--- src/rtl/keypad_scan.sv ---
// keypad_scan: 4x4 matrix keypad scanner with press/release debounce
// and a one-cycle strobe per accepted key.
module keypad_scan #(
  parameter int SCAN_DIV        = 1000,
  parameter int DEBOUNCE_CYCLES = 8
) (
  input  logic       clk,
  input  logic       reset,
  input  logic [3:0] row_n,
  output logic [3:0] col_n,
  output logic [3:0] key_code,
  output logic       key_valid,
  output logic       key_held
);

  localparam int DW = (SCAN_DIV > 1) ? $clog2(SCAN_DIV) : 1;
  localparam int CW = (DEBOUNCE_CYCLES > 1) ? $clog2(DEBOUNCE_CYCLES) : 1;
  localparam logic [DW-1:0] DWELL_LAST = DW'(SCAN_DIV - 1);
  localparam logic [CW-1:0] CNT_LAST = CW'(DEBOUNCE_CYCLES - 1);

  typedef enum logic [1:0] {
    SCAN,
    DEBOUNCE,
    HELD,
    RELEASE
  } state_t;

  state_t        state, state_nx;
  logic [1:0]    col_idx, col_idx_nx;
  logic [DW-1:0] dwell, dwell_nx;
  logic [CW-1:0] cnt, cnt_nx;
  logic [3:0]    sync1, rows_s;
  logic [3:0]    pat, pat_nx;
  logic [1:0]    row_lat, row_lat_nx;
  logic [1:0]    row_sel;
  logic [3:0]    code_nx;
  logic          valid_nx, held_nx;
  logic [3:0]    low;
  logic          one_low;

  function automatic logic [3:0] enc(input logic [1:0] r, input logic [1:0] c);
    case ({r, c})
      4'h0: enc = 4'h1;
      4'h1: enc = 4'h2;
      4'h2: enc = 4'h3;
      4'h3: enc = 4'hA;
      4'h4: enc = 4'h4;
      4'h5: enc = 4'h5;
      4'h6: enc = 4'h6;
      4'h7: enc = 4'hB;
      4'h8: enc = 4'h7;
      4'h9: enc = 4'h8;
      4'hA: enc = 4'h9;
      4'hB: enc = 4'hC;
      4'hC: enc = 4'hE;
      4'hD: enc = 4'h0;
      4'hE: enc = 4'hF;
      4'hF: enc = 4'hD;
    endcase
  endfunction

  assign col_n = ~(4'b0001 << col_idx);

  // exactly one row pulled low counts as a key; none or several do not
  assign low     = ~rows_s;
  assign one_low = (low != 4'h0) && ((low & (low - 4'h1)) == 4'h0);

  always_comb begin
    case (rows_s)
      4'b1110: row_sel = 2'd0;
      4'b1101: row_sel = 2'd1;
      4'b1011: row_sel = 2'd2;
      4'b0111: row_sel = 2'd3;
      default: row_sel = 2'd0;
    endcase
  end

  always_ff @(posedge clk) begin
    if (reset) begin
      sync1  <= 4'hF;
      rows_s <= 4'hF;
    end else begin
      sync1  <= row_n;
      rows_s <= sync1;
    end
  end

  always_comb begin
    state_nx   = state;
    col_idx_nx = col_idx;
    dwell_nx   = dwell;
    cnt_nx     = cnt;
    pat_nx     = pat;
    row_lat_nx = row_lat;
    code_nx    = key_code;
    valid_nx   = 1'b0;
    held_nx    = key_held;
    case (state)
      SCAN: begin
        if (dwell == DWELL_LAST) begin
          dwell_nx = '0;
          if (one_low) begin
            pat_nx     = rows_s;
            row_lat_nx = row_sel;
            cnt_nx     = '0;
            state_nx   = DEBOUNCE;
          end else begin
            col_idx_nx = col_idx + 2'd1;
          end
        end else begin
          dwell_nx = dwell + DW'(1);
        end
      end
      DEBOUNCE: begin
        if (rows_s == pat) begin
          if (cnt == CNT_LAST) begin
            cnt_nx   = '0;
            state_nx = HELD;
            valid_nx = 1'b1;
            held_nx  = 1'b1;
            code_nx  = enc(row_lat, col_idx);
          end else begin
            cnt_nx = cnt + CW'(1);
          end
        end else begin
          cnt_nx   = '0;
          dwell_nx = '0;
          state_nx = SCAN;
        end
      end
      HELD: begin
        if (rows_s == 4'hF) begin
          cnt_nx   = '0;
          state_nx = RELEASE;
        end
      end
      RELEASE: begin
        if (rows_s != 4'hF) begin
          cnt_nx   = '0;
          state_nx = HELD;
        end else if (cnt == CNT_LAST) begin
          cnt_nx     = '0;
          dwell_nx   = '0;
          col_idx_nx = col_idx + 2'd1;
          held_nx    = 1'b0;
          state_nx   = SCAN;
        end else begin
          cnt_nx = cnt + CW'(1);
        end
      end
      default: state_nx = SCAN;
    endcase
  end

  always_ff @(posedge clk) begin
    if (reset) begin
      state     <= SCAN;
      col_idx   <= 2'd0;
      dwell     <= '0;
      cnt       <= '0;
      pat       <= 4'hF;
      row_lat   <= 2'd0;
      key_code  <= 4'h0;
      key_valid <= 1'b0;
      key_held  <= 1'b0;
    end else begin
      state     <= state_nx;
      col_idx   <= col_idx_nx;
      dwell     <= dwell_nx;
      cnt       <= cnt_nx;
      pat       <= pat_nx;
      row_lat   <= row_lat_nx;
      key_code  <= code_nx;
      key_valid <= valid_nx;
      key_held  <= held_nx;
    end
  end

endmodule
--- config.mk ---
export PLATFORM = asap7
export DESIGN_NAME = keypad_scan
export DESIGN_NICKNAME = d
export VERILOG_FILES = /design/src/rtl/keypad_scan.sv
export SDC_FILE = /design/constraint.sdc
export NUM_CORES = 1
export LEC_CHECK = 0
export ABC_CLOCK_PERIOD_IN_PS = 380
export BUFFER_PORTS_ARGS = -buffer_cell BUFx2_ASAP7_75t_R
export CAP_MARGIN = 20
export CORE_MARGIN = 3
export CORE_UTILIZATION = 36
export CORNER = TC
export DETAILED_ROUTE_END_ITERATION = 8
export GPL_ROUTABILITY_DRIVEN = 0
export SLEW_MARGIN = 20
export SYNTH_ARGS = -nofsm -noshare
export SYNTH_HDL_FRONTEND = slang
export SYNTH_SLANG_ARGS = --single-unit
--- constraint.sdc ---
# times in ps, capacitances in fF
create_clock -name clk -period 380 [get_ports clk]
set_clock_uncertainty 5 [all_clocks]
set_input_delay 38 -clock clk [delete_from_list [all_inputs] [get_ports clk]]
set_output_delay 38 -clock clk [all_outputs]
set_load 2 [all_outputs]
==> impl_metrics.ini, run 1 <==
[timing]
maxSlewHeadroom = 0.652
rsz0062_at_grt = no
finalHoldViolations = 0
final-max-slew-violation-count = 0
setup_violations = 0
tns_ps = 0
post-route-period-util = 0.839
fin_crit_ps = 319
fmax_mhz = 3140
worst_pin_slew_ps = 111

[synthesis]
syn_area_sq_um = 31.0
synth_cell_types = 34
syn_area_per_cell_sq_um = 0.130
yosys-top-cells-area = DFFHQNx1 (35%), OA21x2 (5.3%), NAND2x1 (5.1%)
yosys_warnings = 1
synth_area_leader_cell = DFFHQNx1
ys_seq_elements = 37
synth_top_area_frac = 0.348
synth.net_count = 245
yosysSeqAreaShare = 0.348
synthCells = 239

[worst_setup_path]
critPathSlowestCell = DFFHQNx1
worstPathCellList = OR5x2 -> INVx2 -> AO221x1 -> AND5x2 -> OA31x2
required_ps = 415
criticalPathCategory = register to register
r2r_slack_ps = 61
crit_buf_inv = 1
max_stage_delay_ps = 80
start_kind = register
crit_fanout = 9
crit_path_end_kind = register
r2r_end = dwell[2]
crit_family = simple AND/OR/NAND/NOR gates
ff2ff_path_depth = 5
cp.arrival_ps = 354
timing.rr.start = state[1]

[drt]
vias = 1917
drt-wirelength-per-cell_um = 1.58
drcViolationCount = 0
first_pass_iters = 3
wl_um = 505
via_per_inst = 5.99
antenna_left = 0
drtIter0Drc = 43

[clock_network]
ctsLongestPathBuffers = 2
root_buffer = BUFx2
clk_pin_slew_worst_paths_ps = 35
cts_num_sinks = 37
htree_levels = 2
postCtsSetupBuffers = 0
clkLatencyLatePin_ps = 53
cts_resized = 0
numCtsBuffers = 5
postCtsHoldBufs = 4
cts_tree = done

[global_route]
gr-usage-all-layers = 0.0269
grt_pass1_wl_um = 830
gr-total-overflow = 0
grt_pass1_vias = 1804
grt_start_max_net_pins = 16

[floorplan]
core-area_sq_um = 82.3
io_pins = 16
rows = 33
start_util = 0.376
die_x_um = 15.3
fp.dieArea_sq_um = 233
dieHeight_um = 15.3

[min_path]
hold-path-endpoint = dwell[3]
hold_class = input port to register
min_path_cells = 2
worstHoldStart = reset

[layout]
seqCellArea_sq_um = 10.8
diodes = 0
synthToLayoutAreaGrowth_pct = 9.46
multiInputGateArea_sq_um = 17.2
layout_common_cells = DFFHQNx1 (37), INVx1 (33), BUFx2 (24)
final_nets = 260
finish.utilization = 0.412
final.fill_count = 432
final_common_cell = DFFHQNx1
final_layout_size_suffix_gt1_frac = 0.362

[run]
max-cap-violations = 0

[placed_design]
detailed_place_hpwl_um = 375
portBuffers = 15

[power]
power_density_mw_per_mm2 = 5800
max-vdd-ir-drop_mv = 1.35
p_leak_nw = 30.7
power_w = 0.000196

[status]
status = finished clean
==> layout make-up <==
class,count,share of cell area
clock buffer,6,0.0168
sequential,37,0.318
inverter,34,0.0443
tap,66,0.0568
clock inverter,1,0.00215
timing repair buffer,24,0.0538
multi-input combinational,152,0.508
==> worst max-delay path by stage <==
stage               startpoint  endpoint  cells after the start
floorplan            rows_s[2]  dwell[4]                      7
global placement      state[1]  dwell[2]                      5
detailed placement    state[1]  dwell[2]                      5
CTS                  rows_s[0]  dwell[2]                      5
global route         rows_s[0]  dwell[4]                      5
finish                state[1]  dwell[2]                      5
==> stage by stage <==
step / hold slack [ps] / setup WS [ps] / cell area, sq um / std cells
after floorplan: 40.7 / 82.2 / 31.0 / 239
after global placement: 40.9 / 67.3 / 33.0 / 309
after detailed placement: 41.0 / 64.0 / 33.0 / 309
after CTS: 8.34 / 60.3 / 33.9 / 320
after global routing: 8.25 / 51.0 / 33.9 / 320
final: 11.1 / 61.2 / 33.9 / 320
==> synth_stat cells <==
cell	count
AND5x2	2
BUFx4f	1
AOI22x1	1
OA211x2	6
AND4x1	6
AOI211x1	6
XNOR2x2	1
NAND2x1	18
OR5x2	1
OAI21x1	4
OA21x2	16
INVx2	1
NOR2x1	8
OR4x1	7
OR2x2	11
AO221x1	2
AOI21x1	4
AO31x2	2
XOR2x2	6
AND3x1	7
DFFHQNx1	37
OAI22x1	4
BUFx2	10
BUFx6f	3
AO21x1	13
OA31x2	3
NOR3x1	3
INVx1	33
BUFx3	2
OR3x1	6
OR5x1	2
NOR3x2	1
AND2x2	11
AND5x1	1
==> sequential cells by signal, indices dropped and copies added (netlist names), 2 cells and up <==
| register | cells |
|---|---|
| row_lat | 2 |
| state | 2 |
| key_code | 4 |
| rows_s | 4 |
| col_idx | 2 |
| pat | 4 |
| cnt | 3 |
| dwell | 10 |
| sync1 | 4 |
==> power breakdown <==
group	total [W]	internal (W)	switching, W
Clock	0.0000639	0.0000255	0.0000383
Sequential	0.000118	0.000116	0.00000187
Combinational	0.0000150	0.00000746	0.00000752
Total	0.000196	0.000149	0.0000477
==> worst reg2reg max path, delay by kind of cell (launching register included) <==
family	cells	stage delay, ps
buffers and inverters	1	12
and+or+nand+nor	2	124
DFF	1	80
AOI/OAI and AO/OA	2	85
==> cell families after synthesis <==
logic type | Yosys count | share of synthesized area
XOR/XNOR | 7 | 0.0363
AND/OR/NAND/NOR | 84 | 0.274
buffers and inverters | 50 | 0.0956
AO/OA/AOI/OAI | 61 | 0.245
flip-flops | 37 | 0.348
==> per-layer routing <==
metal,vias up,wire [um],GRT usage
M2,1019,222,0.0601
M4,12,35,0.0135
M1,842,-,-
M7,-,0,0
M3,44,240,0.0508
M6,0,0,0
M5,0,6,0.00623
Note: power is estimated with default switching activity, not from simulation.
==> run 2, diff against run 1 <==
--- a/config.mk
+++ b/config.mk
@@ -5,7 +5,7 @@
 export SDC_FILE = /design/constraint.sdc
 export NUM_CORES = 1
 export LEC_CHECK = 0
-export ABC_CLOCK_PERIOD_IN_PS = 380
+export ABC_CLOCK_PERIOD_IN_PS = 325
 export BUFFER_PORTS_ARGS = -buffer_cell BUFx2_ASAP7_75t_R
 export CAP_MARGIN = 20
 export CORE_MARGIN = 3
==> constraint.sdc (replaced) <==
# times in ps, capacitances in fF
create_clock -name clk -period 325 [get_ports clk]
set_clock_uncertainty 5 [all_clocks]
set_input_delay 32.5 -clock clk [delete_from_list [all_inputs] [get_ports clk]]
set_output_delay 32.5 -clock clk [all_outputs]
set_load 2 [all_outputs]
==> impl_metrics.ini, run 2 (synthesized netlist as in run 1, its figures left out) <==
[global_route]
grt_pass1_vias = 1801
grt_start_max_net_pins = 16
gr-usage-all-layers = 0.0280
gr-total-overflow = 0
grt_pass1_wl_um = 856

[layout]
final.fill_count = 433
layout_common_cells = DFFHQNx1 (37), INVx1 (33), BUFx2 (24)
regMostFlops = dwell
final_layout_size_suffix_gt1_frac = 0.382
largest_reg_flops = 10
final_common_cell = DFFHQNx1
final_nets = 267
diodes = 0
synthToLayoutAreaGrowth_pct = 12.5

[power]
power_density_mw_per_mm2 = 7340
max-vdd-ir-drop_mv = 2.75
p_leak_nw = 32.6

[worst_setup_path]
criticalPathCategory = register to register
max_stage_delay_ps = 72
critPathSlowestCell = OR5x2
required_ps = 364
crit_buf_inv = 2
crit_family = simple AND/OR/NAND/NOR gates
crit_fanout = 6
start_kind = register
crit_path_end_kind = register
cp.arrival_ps = 341
worstPathCellList = OR5x2 -> INVx2 -> AO221x1 -> BUFx3 -> AND4x1 -> OA21x2

[timing]
rsz0062_at_grt = no
maxSlewHeadroom = 0.632
setup_violations = 0
worst_pin_slew_ps = 118
final-max-slew-violation-count = 0
fmax_mhz = 3310
layout_setup_ws_ps = 23.1
post-route-period-util = 0.929
tns_ps = 0
finalHoldViolations = 0
fin_crit_ps = 302

[floorplan]
core-area_sq_um = 82.3
io_pins = 16
fp.dieArea_sq_um = 233
rows = 33
dieHeight_um = 15.3
start_util = 0.376
die_x_um = 15.3

[placed_design]
detailed_place_hpwl_um = 395
portBuffers = 15
dp_slack_ps = 27.1

[drt]
drtIter0Drc = 23
wl_um = 520
first_pass_iters = 2
vias = 2026
drt-wirelength-per-cell_um = 1.59
via_per_inst = 6.18
drcViolationCount = 0
antenna_left = 0

[run]
max-cap-violations = 0

[clock_network]
cts_num_sinks = 37
clkLatencyLatePin_ps = 56
numCtsBuffers = 5
ctsLongestPathBuffers = 2
root_buffer = BUFx2
htree_levels = 2
cts_resized = 0
clk_pin_slew_worst_paths_ps = 38
cts_tree = done

[min_path]
hold_class = input port to register

[status]
status = finished clean
## run 2: changes by cell type in the layout (fill, tap and decap cells not counted)
cell | previous run | this run
BUFx3 | 5 | 12
BUFx10 | 1 | 0
BUFx24 | 0 | 1
INVx5 | 0 | 1
## run 2: what timing repair did
item | 4_1_cts | 5_1_grt
hold buffers | 4 | 0
setup buffers | 0 | 0
hold endpoints to repair | 4 | 0
## run 2: routing by layer
metal | vias up | wire length [um] | global-route usage
M4 | 15 | 38 | 0.0135
M2 | 1093 | 221 | 0.0640
M5 | 0 | 9 | 0.00727
M1 | 857 | - | -
M3 | 61 | 250 | 0.0515
M7 | - | 0 | 0
M6 | 0 | 0 | 0
## run 2: layout make-up
type	instances	area [sq um]	share of cell area
Clock buffer	6	0.802	0.0230
Tap cell	66	1.92	0.0552
Clock inverter	2	0.175	0.00502
Multi-Input combinational cell	152	17.2	0.494
Inverter	34	1.50	0.0431
Timing Repair Buffer	31	2.43	0.0699
Sequential cell	37	10.8	0.310
## run 2: report_power, final
| part | internal, W | switching [W] |
|---|---|---|
| Combinational | 0.00000912 | 0.00000871 |
| Sequential | 0.000135 | 0.00000243 |
| Clock | 0.0000494 | 0.0000510 |
## run 2: tightest hold or removal path, cell delays in order
cell   delay, ps
BUFx2         15
BUFx2         17
OR2x2         21
## run 2: final timing paths
kind,start,endpoint,cells past startpoint,slack [ps]
max,rows_s[2],dwell[8],6,23
min,row_n[2],sync1[2],3,5
max reg2reg,rows_s[2],dwell[8],6,23
min reg2reg,sync1[2],rows_s[2],1,37
## run 2: per-stage QoR
step / hold slack (ps) / utilization / std cells / power [W] / cell area [sq um]
global route: 0.511 / 0.424 / 328 / 0.000263 / 34.8
CTS: 2.71 / 0.424 / 328 / 0.000258 / 34.8
finish: 5.11 / 0.424 / 328 / 0.000256 / 34.8
global placement: 41.4 / 0.408 / 316 / 0.000161 / 33.6
floorplan: 37.6 / - / 239 / 0.000158 / 31.0
detailed placement: 41.5 / 0.408 / 316 / 0.000161 / 33.6
==> run 3, diff against run 2 <==
--- a/config.mk
+++ b/config.mk
@@ -5,14 +5,13 @@
 export SDC_FILE = /design/constraint.sdc
 export NUM_CORES = 1
 export LEC_CHECK = 0
-export ABC_CLOCK_PERIOD_IN_PS = 325
+export ABC_CLOCK_PERIOD_IN_PS = 270
 export BUFFER_PORTS_ARGS = -buffer_cell BUFx2_ASAP7_75t_R
 export CAP_MARGIN = 20
 export CORE_MARGIN = 3
 export CORE_UTILIZATION = 36
 export CORNER = TC
 export DETAILED_ROUTE_END_ITERATION = 8
-export GPL_ROUTABILITY_DRIVEN = 0
 export SLEW_MARGIN = 20
 export SYNTH_ARGS = -nofsm -noshare
 export SYNTH_HDL_FRONTEND = slang
==> constraint.sdc (replaced) <==
# times in ps, capacitances in fF
create_clock -name clk -period 270 [get_ports clk]
set_clock_uncertainty 5 [all_clocks]
set_input_delay 27 -clock clk [delete_from_list [all_inputs] [get_ports clk]]
set_output_delay 27 -clock clk [all_outputs]
set_load 2 [all_outputs]
==> impl_metrics.ini, run 3 (synthesized netlist as in run 1, its figures left out) <==
[status]
status = complete, but fails checks
violations = negative setup slack

[worst_setup_path]
criticalPathCategory = register to register
start_kind = register
required_ps = 320
crit_fanout = 7
cp.arrival_ps = 333
crit_path_end_kind = register

[run]
max-cap-violations = 0

[drt]
drt-wirelength-per-cell_um = 1.53
wl_um = 566
via_per_inst = 5.96
drcViolationCount = 0
vias = 2199
antenna_left = 0
drtIter0Drc = 32
first_pass_iters = 3

[timing]
rsz0062_at_grt = yes
layout_setup_ws_ps = -13.0
worst_pin_slew_ps = 82.3
post-route-period-util = 1.05
fin_crit_ps = 283
setup_violations = 10
final-max-slew-violation-count = 0
finalHoldViolations = 0
maxSlewHeadroom = 0.743
worst_hold_slack_ps = 2.62
fmax_mhz = 3530

[floorplan]
start_util = 0.376
rows = 33
io_pins = 16
die_x_um = 15.3
fp.dieArea_sq_um = 233
core-area_sq_um = 82.3
dieHeight_um = 15.3

[global_route]
grt_pass1_vias = 2024
gr-total-overflow = 0
grt_pass1_wl_um = 913
grt_start_max_net_pins = 15
gr-usage-all-layers = 0.0297

[clock_network]
cts_num_sinks = 37
numCtsBuffers = 5
cts_tree = done
htree_levels = 2
clk_pin_slew_worst_paths_ps = 39
root_buffer = BUFx2
ctsLongestPathBuffers = 2
clkLatencyLatePin_ps = 56

[layout]
layout_common_cells = BUFx3 (45), DFFHQNx1 (37), INVx1 (30)
seqCellArea_sq_um = 10.8
finish.utilization = 0.476
multiInputGateArea_sq_um = 17.4
largest_reg_flops = 10
diodes = 0
final.fill_count = 415
final_layout_size_suffix_gt1_frac = 0.482
synthToLayoutAreaGrowth_pct = 26.5
final_nets = 308
final_common_cell = BUFx3
regMostFlops = dwell

[min_path]
hold_class = input port to register

[power]
p_sw_w = 0.0000726
power_w = 0.000338
sequentialPowerShare = 0.488
max-vdd-ir-drop_mv = 2.28
p_leak_nw = 41.7
p_clk_frac = 0.425
intPower_w = 0.000266
power.share.combinational = 0.087
power.share.switching = 0.215
power_density_mw_per_mm2 = 8640

[placed_design]
portBuffers = 15
gp_congestion = 0.541
dp_slack_ps = -16.4
detailed_place_hpwl_um = 433
run 3: changes by cell type in the layout (fill, tap and decap cells not counted), sizes merged:
| cell | delta |
|---|---|
| BUF | +43 |
| INV | -2 |
run 3: power by group through the flow:
stage / Sequential [W] / Combinational [W] / Clock (W)
after floorplan: 0.000172 / 0.0000186 / 0
after global placement: 0.000172 / 0.0000252 / 0
after detailed placement: 0.000173 / 0.0000251 / 0
after CTS: 0.000165 / 0.0000277 / 0.000146
after global routing: 0.000165 / 0.0000309 / 0.000151
final: 0.000165 / 0.0000294 / 0.000144
run 3: path summary, 6_finish.rpt:
path / from / to / slack (ps) / depth (start not counted)
setup / recovery: rows_s[1] / dwell[6] / -13 / 7
hold / removal: reset / state[1] / 3 / 3
setup reg to reg: rows_s[1] / dwell[6] / -13 / 7
hold reg to reg: sync1[3] / rows_s[3] / 31 / 1
run 3: what timing repair did:
action,in CTS,in global routing
setup buffers,6,4
gates resized for setup,6,6
endpoints found under the setup margin,15,25
hold buffers,5,2
pin swaps,7,6
hold endpoints to repair,4,2
gates cloned,0,1
run 3: area by class of cell:
| cell class | count | share of cell area |
|---|---|---|
| repair buffers | 72 | 0.160 |
| inverters | 34 | 0.0394 |
| flip-flops and latches | 37 | 0.275 |
| multi-input cells | 152 | 0.445 |
| clock buffers | 8 | 0.0309 |
| well taps | 66 | 0.0491 |
run 3: stage by stage:
step | instances | TNS, ps | area [sq um]
after floorplan | 239 | -130 | 31.1
after global placement | 344 | -46.2 | 36.2
after detailed placement | 344 | -66.4 | 36.2
after CTS | 363 | -41.6 | 38.5
after global routing | 369 | -184 | 39.2
final | 369 | -67.0 | 39.2
run 3: critical path: stages (launching register included):
cell and delay [ps]:
DFFHQNx1 70, OR5x2 66, BUFx6f 23, NOR3x2 14, AOI211x1 20, BUFx6f 30, OR4x1 37, AND3x1 17
run 3: per-layer routing:
| layer | track usage | vias up | wire [um] |
|---|---|---|---|
| M4 | 0.00971 | 9 | 30 |
| M2 | 0.0688 | 1181 | 256 |
| M3 | 0.0559 | 70 | 263 |
| M7 | 0 | - | 0 |
| M6 | 0 | 0 | 0 |
| M1 | - | 939 | - |
| M5 | 0.00934 | 0 | 16 |
